**src/rtl/game_sequencer.sv**
```systemverilog
// ============================================================================
// game_sequencer : round/game controller for the number-guessing datapath.
// Rev 1.0 - initial release.
// ============================================================================
`default_nettype none

module game_sequencer #(
   parameter int MAX_GUESSES = 5,
   parameter int NUM_ROUNDS  = 3,
   parameter int TIME_1D     = 30,
   parameter int TIME_2D     = 60,
   parameter int TIME_3D     = 90
) (
   input  logic       clk,
   input  logic       rst,
   input  logic       start,
   input  logic       confirm,
   input  logic       sec_tick,
   input  logic [3:0] guess_d1,
   input  logic [3:0] guess_d2,
   input  logic [3:0] guess_d3,
   input  logic [3:0] target_d1,
   input  logic [3:0] target_d2,
   input  logic [3:0] target_d3,
   input  logic       target_valid,
   output logic       target_req,
   output logic [1:0] max_digits,
   output logic [1:0] round,
   output logic [2:0] guesses_left,
   output logic [6:0] timer,
   output logic [1:0] hint,
   output logic [1:0] win_lose
);

   localparam logic [2:0] C_GUESS_LOAD = 3'(MAX_GUESSES);
   localparam logic [1:0] C_LAST_ROUND = 2'(NUM_ROUNDS);
   localparam logic [6:0] C_TIME_1D    = 7'(TIME_1D);
   localparam logic [6:0] C_TIME_2D    = 7'(TIME_2D);
   localparam logic [6:0] C_TIME_3D    = 7'(TIME_3D);

   localparam logic [1:0] C_HINT_NONE = 2'b00;
   localparam logic [1:0] C_HINT_LOW  = 2'b01;
   localparam logic [1:0] C_HINT_HIGH = 2'b10;
   localparam logic [1:0] C_HINT_OK   = 2'b11;
   localparam logic [1:0] C_WL_PLAY   = 2'b00;
   localparam logic [1:0] C_WL_WIN    = 2'b01;
   localparam logic [1:0] C_WL_LOSE   = 2'b10;

   typedef enum logic [2:0] {
      S_IDLE    = 3'd0,
      S_REQ     = 3'd1,
      S_WAIT_T  = 3'd2,
      S_PLAY    = 3'd3,
      S_CHECK   = 3'd4,
      S_RND_WON = 3'd5,
      S_WIN     = 3'd6,
      S_LOSE    = 3'd7
   } state_t;

   state_t      state_q, state_d;
   logic [1:0]  round_q, round_d;
   logic [1:0]  max_digits_q, max_digits_d;
   logic [2:0]  guesses_left_q, guesses_left_d;
   logic [6:0]  timer_q, timer_d;
   logic [1:0]  hint_q, hint_d;
   logic [1:0]  win_lose_q, win_lose_d;
   logic        target_req_q, target_req_d;
   logic [11:0] target_q, target_d;
   logic [11:0] guess_q, guess_d;

   logic [11:0] w_mask;
   logic [11:0] w_guess_act;
   logic [11:0] w_target_act;
   logic [6:0]  w_time_load;
   logic [2:0]  w_guesses_dec;

   // Masking inactive digits to zero on both sides makes a plain unsigned
   // compare equivalent to a most-significant-active-digit-first compare.
   always_comb begin
      case (max_digits_q)
         2'd1:    w_mask = 12'h00F;
         2'd2:    w_mask = 12'h0FF;
         default: w_mask = 12'hFFF;
      endcase
      w_guess_act  = guess_q & w_mask;
      w_target_act = target_q & w_mask;
   end

   always_comb begin
      case (max_digits_q)
         2'd1:    w_time_load = C_TIME_1D;
         2'd2:    w_time_load = C_TIME_2D;
         default: w_time_load = C_TIME_3D;
      endcase
   end

   assign w_guesses_dec = (guesses_left_q != 3'd0) ? guesses_left_q - 3'd1 : 3'd0;

   always_comb begin
      state_d        = state_q;
      round_d        = round_q;
      max_digits_d   = max_digits_q;
      guesses_left_d = guesses_left_q;
      timer_d        = timer_q;
      hint_d         = hint_q;
      win_lose_d     = win_lose_q;
      target_d       = target_q;
      guess_d        = guess_q;

      case (state_q)
         S_IDLE, S_WIN, S_LOSE: begin
            if (start) begin
               round_d      = 2'd1;
               max_digits_d = 2'd1;
               win_lose_d   = C_WL_PLAY;
               hint_d       = C_HINT_NONE;
               state_d      = S_REQ;
            end
         end
         S_REQ: begin
            state_d = S_WAIT_T;
         end
         S_WAIT_T: begin
            if (target_valid) begin
               target_d       = {target_d3, target_d2, target_d1};
               timer_d        = w_time_load;
               guesses_left_d = C_GUESS_LOAD;
               hint_d         = C_HINT_NONE;
               state_d        = S_PLAY;
            end
         end
         S_PLAY: begin
            // An expiring timer wins over a same-cycle confirm.
            if (sec_tick && (timer_q == 7'd1)) begin
               timer_d    = 7'd0;
               win_lose_d = C_WL_LOSE;
               state_d    = S_LOSE;
            end else begin
               if (sec_tick && (timer_q != 7'd0)) begin
                  timer_d = timer_q - 7'd1;
               end
               if (confirm) begin
                  guess_d = {guess_d3, guess_d2, guess_d1};
                  state_d = S_CHECK;
               end
            end
         end
         S_CHECK: begin
            if (w_guess_act == w_target_act) begin
               hint_d = C_HINT_OK;
               if (round_q == C_LAST_ROUND) begin
                  win_lose_d = C_WL_WIN;
                  state_d    = S_WIN;
               end else begin
                  state_d = S_RND_WON;
               end
            end else begin
               hint_d         = (w_guess_act < w_target_act) ? C_HINT_LOW : C_HINT_HIGH;
               guesses_left_d = w_guesses_dec;
               if (w_guesses_dec == 3'd0) begin
                  win_lose_d = C_WL_LOSE;
                  state_d    = S_LOSE;
               end else begin
                  state_d = S_PLAY;
               end
            end
         end
         S_RND_WON: begin
            if (confirm) begin
               round_d      = round_q + 2'd1;
               max_digits_d = (round_q == 2'd3) ? 2'd3 : round_q + 2'd1;
               state_d      = S_REQ;
            end
         end
         default: begin
            state_d = S_IDLE;
         end
      endcase

      target_req_d = (state_d == S_REQ);
   end

   always_ff @(posedge clk) begin
      if (!rst) begin
         state_q        <= S_IDLE;
         round_q        <= 2'd0;
         max_digits_q   <= 2'd0;
         guesses_left_q <= 3'd0;
         timer_q        <= 7'd0;
         hint_q         <= 2'd0;
         win_lose_q     <= 2'd0;
         target_req_q   <= 1'b0;
         target_q       <= 12'd0;
         guess_q        <= 12'd0;
      end else begin
         state_q        <= state_d;
         round_q        <= round_d;
         max_digits_q   <= max_digits_d;
         guesses_left_q <= guesses_left_d;
         timer_q        <= timer_d;
         hint_q         <= hint_d;
         win_lose_q     <= win_lose_d;
         target_req_q   <= target_req_d;
         target_q       <= target_d;
         guess_q        <= guess_d;
      end
   end

   assign target_req   = target_req_q;
   assign max_digits   = max_digits_q;
   assign round        = round_q;
   assign guesses_left = guesses_left_q;
   assign timer        = timer_q;
   assign hint         = hint_q;
   assign win_lose     = win_lose_q;

endmodule

`default_nettype wire

```
**config.mk**
```make
export PLATFORM = asap7
export DESIGN_NAME = game_sequencer
export DESIGN_NICKNAME = d
export VERILOG_FILES = /design/src/rtl/game_sequencer.sv
export SDC_FILE = /design/constraint.sdc
export NUM_CORES = 1
export LEC_CHECK = 0
export ABC_CLOCK_PERIOD_IN_PS = 213
export BUFFER_PORTS_ARGS = -buffer_cell BUFx2_ASAP7_75t_R
export CORE_ASPECT_RATIO = 1.25
export CORE_MARGIN = 1
export CORE_UTILIZATION = 55
export CORNER = BC
export DETAILED_ROUTE_END_ITERATION = 7
export PLACE_DENSITY = 0.79
export SYNTH_ARGS = -nofsm -noshare
export SYNTH_HDL_FRONTEND = slang
export SYNTH_SLANG_ARGS = --single-unit
```
**constraint.sdc**
```tcl
# times in ps, capacitances in fF
create_clock -name clk -period 213 [get_ports clk]
set_input_delay 42.6 -clock clk [delete_from_list [all_inputs] [get_ports clk]]
set_output_delay 42.6 -clock clk [all_outputs]
set_load 2 [all_outputs]
```
==> metrics.yaml, run 1 <==
synth:
  synth_top_cell_by_area: "DFFHQNx1"
  ys.flop_type: "DFFHQNx1"
  ys_warn_count: 1
  ys_seq_area_share_pct: 33.4
  post-synth-top-area-fraction_pct: 33.4
  synth.distinct_cells: 41
  async_flop_share_pct: 0
  syn_area_per_cell_um2: 0.129
  ys_ff_latch: 46
  netlist_area_um2: 40.2
  synth_commonest_cells: "DFFHQNx1 (46), INVx1 (39), OA211x2 (37)"
  synth_most_common_cell: "DFFHQNx1"
  synthCells: 312
  netlist_top_cells_area: "DFFHQNx1 (33%), OA211x2 (11%), NAND2x1 (6.1%)"
  syn-num-nets: 342
floorplanning:
  pin_count: 49
  initial_core_util_pct: 55.9
  die_h_um: 11.6
  fp-row-count: 35
  fp.dieW_um: 9.65
  core_area_um2: 72.0
  dieArea_um2: 112
route:
  drcViolationCount: 0
  vias_per_cell: 6.80
  drtIter0Drc: 58
  drt.antenna.violating_nets: 0
  routedWlPerCell_um: 1.74
  routed_wl_um: 772
  dr.pass1.iters: 4
  vias: 3018
outcome:
  status: "finished clean"
clocking:
  cts_root_buffer: "BUFx2"
  cts_tree: "done"
  worstSkewPairLatency_ps: 42
  cts_resized: 0
  clkTransAtPathRegs_ps: 33
  h-tree-depth: 2
  cts_buffer_depth: 2
  hold_buffers: 0
  postCtsSetupBuffers: 0
  cts_buffers: 5
  cts_sinks: 46
placement:
  gp_congestion: 0.586
  dp_cells: 436
  dp_hpwl_um: 602
  portBuffers: 48
critical_path:
  cp-start-kind: "flop"
  cp.arrival_ps: 236
  end_kind: "flop"
  crit_required_ps: 247
  rrSetupSlack_ps: 10
  critPathMaxFanout: 24
  critPathKind: "flop to flop"
finish:
  fin_cells: 444
  diodes: 0
  multi_input_area_um2: 23.4
  area_growth_pct: 17.6
  nNetsFinal: 403
  fill_cells: 379
  drive_gt1_share_pct: 47.3
  final-seq-area_um2: 13.4
sta:
  hold_ws_ps: 18.0
  fmax_ghz: 4.93
  tightest_slew_ps: 69.0
  grt_setup_unrepaired: "no"
  hold_viol: 0
  report.final.slew_viol_count: 0
  skew_ps: 4.18
  setup_violations: 0
  post-route-period-util_pct: 95.1
  period_minus_slack_ps: 203
  tns_ps: 0
  max_slew_margin_pct: 78.4
global_routing:
  grt_pass1_vias: 2890
  grt-ovfl-total: 0
  track_usage_pct: 8.77
  grt_max_degree: 27
  grt_pass1_wl_um: 1280
worst_hold_path:
  worstHoldPathType: "input port to flop"
power:
  power_frac_seq_pct: 33.2
  peakVddDrop_v: 0.00689
  internal_power_w: 0.000953
  p_leak_nw: 31.8
  power.density_mw_per_mm2: 31500
  p_sw_share_pct: 36.0
  power_frac_comb_pct: 50.1
  clkPwrFrac_pct: 16.7
  power_switching_w: 0.000537
run:
  maxCapViolations: 0
==> power groups by stage <==
stage,clock network [W],registers (W),logic [W]
detailed placement,0,0.000509,0.000742
global route,0.000259,0.000500,0.000775
finish,0.000249,0.000495,0.000746
floorplan,0,0.000502,0.000644
global placement,0,0.000508,0.000738
CTS,0.000250,0.000495,0.000746
==> per-stage QoR <==
step / utilization [%] / cell area [um2] / power [W] / worst slack (ps)
floorplan: - / 40.2 / 0.00115 / 12.1
global placement: 64.1 / 46.1 / 0.00125 / 13.4
detailed placement: 64.1 / 46.1 / 0.00125 / 12.5
CTS: 65.7 / 47.3 / 0.00149 / 13.7
global route: 65.7 / 47.3 / 0.00153 / 7.60
finish: 65.7 / 47.3 / 0.00149 / 10.4
==> area by class of cell <==
| class | count | share of cell area [%] |
|---|---|---|
| multi-input combinational | 209 | 49.5 |
| clock buffer | 8 | 2.44 |
| tap | 70 | 4.32 |
| sequential | 46 | 28.4 |
| inverter | 42 | 3.98 |
| timing repair buffer | 69 | 11.4 |
==> worst paths after layout <==
| check | start | to | depth (start not counted) |
|---|---|---|---|
| min reg2reg | win_lose[1]$_SDFFE_PN0P_ | win_lose[1]$_SDFFE_PN0P_ | 1 |
| max reg2reg | state_q[2]$_SDFF_PN0_ | guess_q[1]$_SDFFE_PN0P_ | 6 |
| min | guess_d1[0] | guess_q[0]$_SDFFE_PN0P_ | 2 |
| max | state_q[2]$_SDFF_PN0_ | guess_q[1]$_SDFFE_PN0P_ | 6 |
==> logic make-up after synthesis <==
family | Yosys count | share of synthesized area, %
compound gates | 104 | 30.7
buf+inv | 57 | 8.45
simple gates | 90 | 21.4
fa+ha+maj | 1 | 0.326
flops | 46 | 33.4
xor+xnor | 14 | 5.77
==> state kept, by name (all words and copies together), names as in the netlist <==
signal,flops
guess_q,12
win_lose,2
round,2
state_q,3
guesses_left,3
hint,2
target_req,1
max_digits,2
timer,7
target_q,12
==> layer usage <==
layer | wire length (um) | GRT usage (%)
M7 | 0 | 0
M6 | 0 | 0
M5 | 24 | 2.39
M4 | 64 | 2.99
M3 | 409 | 18.9
M2 | 274 | 18.1
==> placed cells by master (no fill, tap or decap), types with 3 or more instances in the layout <==
cell type / netlist / routed
BUFx2: 6 / 53
DFFHQNx1: 46 / 46
INVx1: 39 / 39
OA211x2: 37 / 37
NAND2x1: 28 / 28
BUFx3: 6 / 20
OA21x2: 18 / 18
AND3x1: 15 / 15
AO21x1: 11 / 11
AND2x2: 10 / 10
XNOR2x2: 9 / 9
OAI21x1: 9 / 9
OR2x2: 8 / 8
OR3x1: 8 / 8
NOR2x1: 7 / 7
AO22x1: 6 / 6
AOI21x1: 6 / 6
XNOR2x1: 5 / 5
INVx2: 3 / 3
OA22x2: 3 / 3
AOI211x1: 3 / 3
AO32x1: 3 / 3
==> critical path: stages, from the launching register on <==
cell,delay [ps]
DFFHQNx1,57
INVx2,25
OR3x1,29
OR3x1,24
BUFx6f,20
NAND2x1,12
OA211x2,20
Power figures use the tool's default switching activity.
==> run 2: changes to the inputs <==
CTS_CLUSTER_DIAMETER = 8   (was default)
RECOVER_POWER = 50   (was default)
REMOVE_ABC_BUFFERS = 1   (was default)
==> run 2 against run 1 <==
Net effect:
- register-to-register slack worse by 2 ps
- clock skew grew 0.085 ps
- critical endpoint is now hint[0]$_SDFFE_PN0P_
- cell count unchanged
- fmax down 1.2%
- highest routed layer unchanged
==> metrics.yaml, run 2 (synthesized netlist as in run 1, its figures left out) <==
power:
  peakVddDrop_v: 0.00783  # +14%
  power.density_mw_per_mm2: 31400  # -0.50%
  p_leak_nw: 31.7  # -0.44%
  power_w: 0.00148  # -0.65%
clocking:
  cts_tree: "done"
  cts_root_buffer: "BUFx2"
  cts_resized: 0  # unchanged
  cts_sinks: 46  # unchanged
  hold_buffers: 0  # unchanged
  cts_buffer_depth: 2  # unchanged
  worstSkewPairLatency_ps: 42  # about the same
  postCtsSetupBuffers: 0  # unchanged
  h-tree-depth: 2  # unchanged
  cts_buffers: 5  # unchanged
  clkTransAtPathRegs_ps: 34  # about the same
sta:
  tns_ps: 0  # unchanged
  fmax_ghz: 4.88  # -1.2%
  max_slew_margin_pct: 81.9  # +3.5 points
  report.final.slew_viol_count: 0  # unchanged
  grt_setup_unrepaired: "no"
  tightest_slew_ps: 57.8  # -11.2 ps
  setup_violations: 0  # unchanged
  period_minus_slack_ps: 205  # +2.37 ps
  hold_viol: 0  # unchanged
  post-route-period-util_pct: 96.2  # +1.1 points
  skew_ps: 4.26  # +0.0847 ps
floorplanning:
  dieArea_um2: 112  # unchanged
  pin_count: 49  # unchanged
  fp-row-count: 35  # unchanged
  core_area_um2: 72.0  # unchanged
  fp.dieW_um: 9.65  # unchanged
  initial_core_util_pct: 55.9  # unchanged
  die_h_um: 11.6  # unchanged
route:
  drtIter0Drc: 46  # -21%
  vias_per_cell: 6.73  # -0.93%
  routed_wl_um: 774  # +0.26%
  vias: 2990  # -0.93%
  drt.antenna.violating_nets: 0  # unchanged
  drcViolationCount: 0  # unchanged
  routedWlPerCell_um: 1.74  # +0.26%
  dr.pass1.iters: 4  # unchanged
global_routing:
  grt_max_degree: 25  # -7.4%
  grt_pass1_vias: 2898  # +0.28%
  grt_pass1_wl_um: 1280  # +0.31%
  grt-ovfl-total: 0  # unchanged
  track_usage_pct: 8.84  # +0.073 points
critical_path:
  rrSetupSlack_ps: 8  # -2 ps
  rr_worst_depth: 6  # unchanged
  crit_required_ps: 246  # about the same
  cp-start-kind: "flop"
  critPathKind: "flop to flop"
  cp.arrival_ps: 238  # +2 ps
  end_kind: "flop"
  rr_startpoint: "max_digits[0]$_SDFFE_PN0P_"
  reg2reg_to: "hint[0]$_SDFFE_PN0P_"
  critPathMaxFanout: 6  # -75%
outcome:
  status: "finished clean"
finish:
  multi_input_area_um2: 23.3  # -0.25%
  nNetsFinal: 403  # unchanged
  drive_gt1_share_pct: 47.1  # -0.27 points
  diodes: 0  # unchanged
  final_common_cell: "BUFx2"
  fill_cells: 407  # +7.4%
  fin_cells: 444  # unchanged
  mostFrequentLayoutCells: "BUFx2 (57), DFFHQNx1 (46), INVx1 (40), OA211x2 (37), NAND2x1 (28)"
  final-seq-area_um2: 13.4  # unchanged
  area_growth_pct: 17.4
  fin_util_pct: 65.6  # -0.10 points
placement:
  portBuffers: 48  # unchanged
  dp_cells: 436  # unchanged
  gp_congestion: 0.554  # -5.5%
  dp_hpwl_um: 590  # -2.1%
worst_hold_path:
  hold_path_depth: 2  # unchanged
  holdPathEnd: "guess_q[8]$_SDFFE_PN0P_"
  worstHoldPathType: "input port to flop"
  min_from: "guess_d3[0]"
run:
  maxCapViolations: 0  # unchanged
==> run 2: how the worst max path moves through the flow <==
stage | depth (start not counted) | slack [ps] | from | to
after floorplan | 5 | -42 | state_q[2]$_SDFF_PN0_ | guess_q[0]$_SDFFE_PN0P_
after global placement | 6 | 16 | max_digits[1]$_SDFFE_PN0P_ | hint[0]$_SDFFE_PN0P_
after detailed placement | 6 | 12 | max_digits[1]$_SDFFE_PN0P_ | hint[0]$_SDFFE_PN0P_
after CTS | 5 | 12 | state_q[0]$_SDFF_PN0_ | win_lose[1]$_SDFFE_PN0P_
after global routing | 6 | 3 | max_digits[0]$_SDFFE_PN0P_ | hint[0]$_SDFFE_PN0P_
final | 6 | 8 | max_digits[0]$_SDFFE_PN0P_ | hint[0]$_SDFFE_PN0P_
==> run 2: power breakdown <==
part,switching [W],internal [W]
Sequential,0.0000608,0.000431
Combinational,0.000364,0.000374
Clock,0.000113,0.000138
==> run 2: stage by stage <==
stage | cell area, um2 | setup slack, ps | hold slack (ps)
final | 47.2 | 8.00 | 17.2
after floorplan | 38.7 | -42.0 | 39.0
after CTS | 47.3 | 12.0 | 17.5
after global routing | 47.2 | 2.92 | 14.9
after global placement | 46.2 | 16.5 | 40.2
after detailed placement | 46.2 | 12.0 | 41.1
==> run 2: routing by layer <==
metal  share of wire (%)  wire length [um]  GRT usage, %
M3                    52               402          18.8
M5                   4.1                32          2.80
M6                     0                 0             0
M4                   8.9                69          3.25
M2                    35               270          18.1
M7                     0                 0             0
==> run 2: cell type report <==
cell class / count / area share (%)
Clock buffer: 8 / 2.44
Multi-Input combinational cell: 209 / 49.4
Inverter: 42 / 3.95
Timing Repair Buffer: 69 / 11.4
Tap cell: 70 / 4.32
Sequential cell: 46 / 28.4
==> run 2: worst max-delay path: stages, from the launching register on <==
cell	delay [ps]
DFFHQNx1	51
INVx1	20
AO22x1	27
OA211x2	35
OA221x2	22
AOI221x1	16
OA211x2	23
==> run 3: changes to the inputs <==
ABC_CLOCK_PERIOD_IN_PS = 240   (was 213)
CORE_ASPECT_RATIO = 0.7   (was 1.25)
clock period = 240 ps   (was 213 ps; I/O delays follow)
==> run 3 against run 2 <==
Net effect:
- clock power down 27%
- sequential share of layout area increased by 1.4 points
- clock skew decreased by 0.38 ps
- combinational power shrank 18%
- via count down 2.3%
- cell count fell by 7.7%
- die area rose by 0.30%
- sequential cell count did not move
- non-clock buffer count fell by 15
- count of clock-buffer cells in the layout decreased by 1
- register-to-register slack improved by 16 ps
- largest cell class unchanged
==> metrics.yaml, run 3 (synthesized netlist as in run 1, its figures left out) <==
floorplanning:
  initial_core_util_pct: 56.4  # +0.54 points
  fp.dieW_um: 12.2  # +27%
  dieArea_um2: 112  # +0.30%
  core_area_um2: 71.3  # -0.95%
  pin_count: 49  # unchanged
  die_h_um: 9.15  # -21%
  fp-row-count: 26  # -26%
route:
  dr.pass1.iters: 4  # unchanged
  wl_m4_um: 86  # +25%
  wl_m3_um: 314  # -22%
  vias_per_cell: 7.12  # +5.8%
  routed_wl_um: 741  # -4.3%
  vias: 2920  # -2.3%
  drcViolationCount: 0  # unchanged
  drt.antenna.violating_nets: 0  # unchanged
  drtIter0Drc: 114  # +150%
  routedWlPerCell_um: 1.81  # +3.7%
  wl_m2_um: 315  # +17%
placement:
  dp_cells: 403  # -7.6%
  dp_hpwl_um: 566  # -3.9%
  placedInstanceArea_um2: 44.3  # -4.1%
  portBuffers: 48  # unchanged
  gp_congestion: 0.529  # -4.4%
finish:
  fin_cells: 410  # -7.7%
  nNetsFinal: 388  # -3.7%
  final_area_um2: 44.9  # -4.8%
  diodes: 0  # unchanged
  final_common_cell: "BUFx2"
  area_growth_pct: 11.7
  mostFrequentLayoutCells: "BUFx2 (55), DFFHQNx1 (46), INVx1 (41), OA211x2 (37), NAND2x1 (28)"
  drive_gt1_share_pct: 43.9  # -3.2 points
critical_path:
  reg2reg_to: "target_q[4]$_SDFFE_PN0P_"
  rrSetupSlack_ps: 24  # +16 ps
  end_kind: "flop"
  rr_worst_depth: 5  # -1
  cp.arrival_ps: 257  # +19 ps
  crit_required_ps: 280  # +34 ps
  critPathKind: "flop to flop"
  rr_startpoint: "state_q[0]$_SDFF_PN0_"
  critPathBufInv: 2  # +1
  path_cells: "INVx1, OR4x1, BUFx2, OR2x2, OA211x2"
  cp_top_family: "flip-flops"
  critPathMaxFanout: 22  # +16
  cp-start-kind: "flop"
  crit_slowest_cell: "DFFHQNx1"
  max_stage_delay_ps: 68  # +17 ps
clocking:
  postCtsSetupBuffers: 0  # unchanged
  h-tree-depth: 2  # unchanged
  cts_tree: "done"
  cts_sinks: 46  # unchanged
  clkTransAtPathRegs_ps: 31  # -3 ps
  cts_buffer_depth: 2  # unchanged
  cts_buffers: 5  # unchanged
  cts_root_buffer: "BUFx2"
  worstSkewPairLatency_ps: 41  # about the same
  hold_buffers: 0  # unchanged
  cts_resized: 0  # unchanged
global_routing:
  grt_pass1_wl_um: 1200  # -6.3%
  grt-ovfl-total: 0  # unchanged
  grt_max_degree: 42  # +68%
  track_usage_pct: 8.13  # -0.71 points
  grt_pass1_vias: 2664  # -8.1%
sta:
  post-route-period-util_pct: 90.2  # -6.1 points
  max_slew_margin_pct: 76.0  # -5.9 points
  hold_ws_ps: 23.9  # +6.73 ps
  tightest_slew_ps: 76.7  # +18.9 ps
  grt_setup_unrepaired: "no"
  hold_viol: 0  # unchanged
  fmax_ghz: 4.62  # -5.3%
  report.final.slew_viol_count: 0  # unchanged
  skew_ps: 3.88  # -0.381 ps
  period_minus_slack_ps: 216  # +11.4 ps
  setup_violations: 0  # unchanged
run:
  maxCapViolations: 0  # unchanged
worst_hold_path:
  min_from: "guess_d3[1]"
  worstHoldPathType: "input port to flop"
  holdPathEnd: "guess_q[9]$_SDFFE_PN0P_"
  hold_path_depth: 2  # unchanged
power:
  peakVddDrop_v: 0.00788  # +0.66%
  power.density_mw_per_mm2: 27500  # -12%
  p_leak_nw: 29.5  # -6.9%
outcome:
  status: "finished clean"
-- run 3: layer usage --
layer | vias up | part of all wire [%] | track usage, %
M1 | 1177 | - | -
M2 | 1521 | 43 | 20.4
M3 | 192 | 42 | 14.1
M4 | 30 | 12 | 3.07
M5 | 0 | 3.2 | 2.43
M6 | 0 | 0 | 0
M7 | - | 0 | 0
-- run 3: through the flow --
step	setup slack [ps]	TNS, ps	util (%)	power (W)
6_report	23.6	0	63.1	0.00124
5_1_grt	18.3	0	63.1	0.00127
4_1_cts	33.3	0	63.4	0.00124
3_5_place_dp	33.9	0	62.2	0.00107
3_3_place_gp	35.3	0	62.2	0.00107
2_1_floorplan	-15.0	-180	-	0.000974
-- run 3: power by group --
group	switching, W	internal (W)
clock	0.0000939	0.0000892
sequential	0.0000674	0.000382
combinational	0.000297	0.000307
total	0.000459	0.000778
-- run 3: how the worst max path moves through the flow --
stage / cells past startpoint / startpoint / end
after floorplan: 5 / state_q[2]$_SDFF_PN0_ / guess_q[0]$_SDFFE_PN0P_
after global placement: 6 / max_digits[1]$_SDFFE_PN0P_ / hint[0]$_SDFFE_PN0P_
after detailed placement: 5 / state_q[0]$_SDFF_PN0_ / target_q[4]$_SDFFE_PN0P_
after CTS: 5 / state_q[0]$_SDFF_PN0_ / win_lose[1]$_SDFFE_PN0P_
after global routing: 5 / state_q[0]$_SDFF_PN0_ / target_q[4]$_SDFFE_PN0P_
final: 5 / state_q[0]$_SDFF_PN0_ / target_q[4]$_SDFFE_PN0P_
-- run 3: area by class of cell --
type / count / area (um2)
fillers: 389 / 26.3
multi-input cells: 209 / 23.2
flip-flops and latches: 46 / 13.4
repair buffers: 54 / 4.07
inverters: 42 / 1.85
well taps: 52 / 1.52
clock buffers: 7 / 0.875
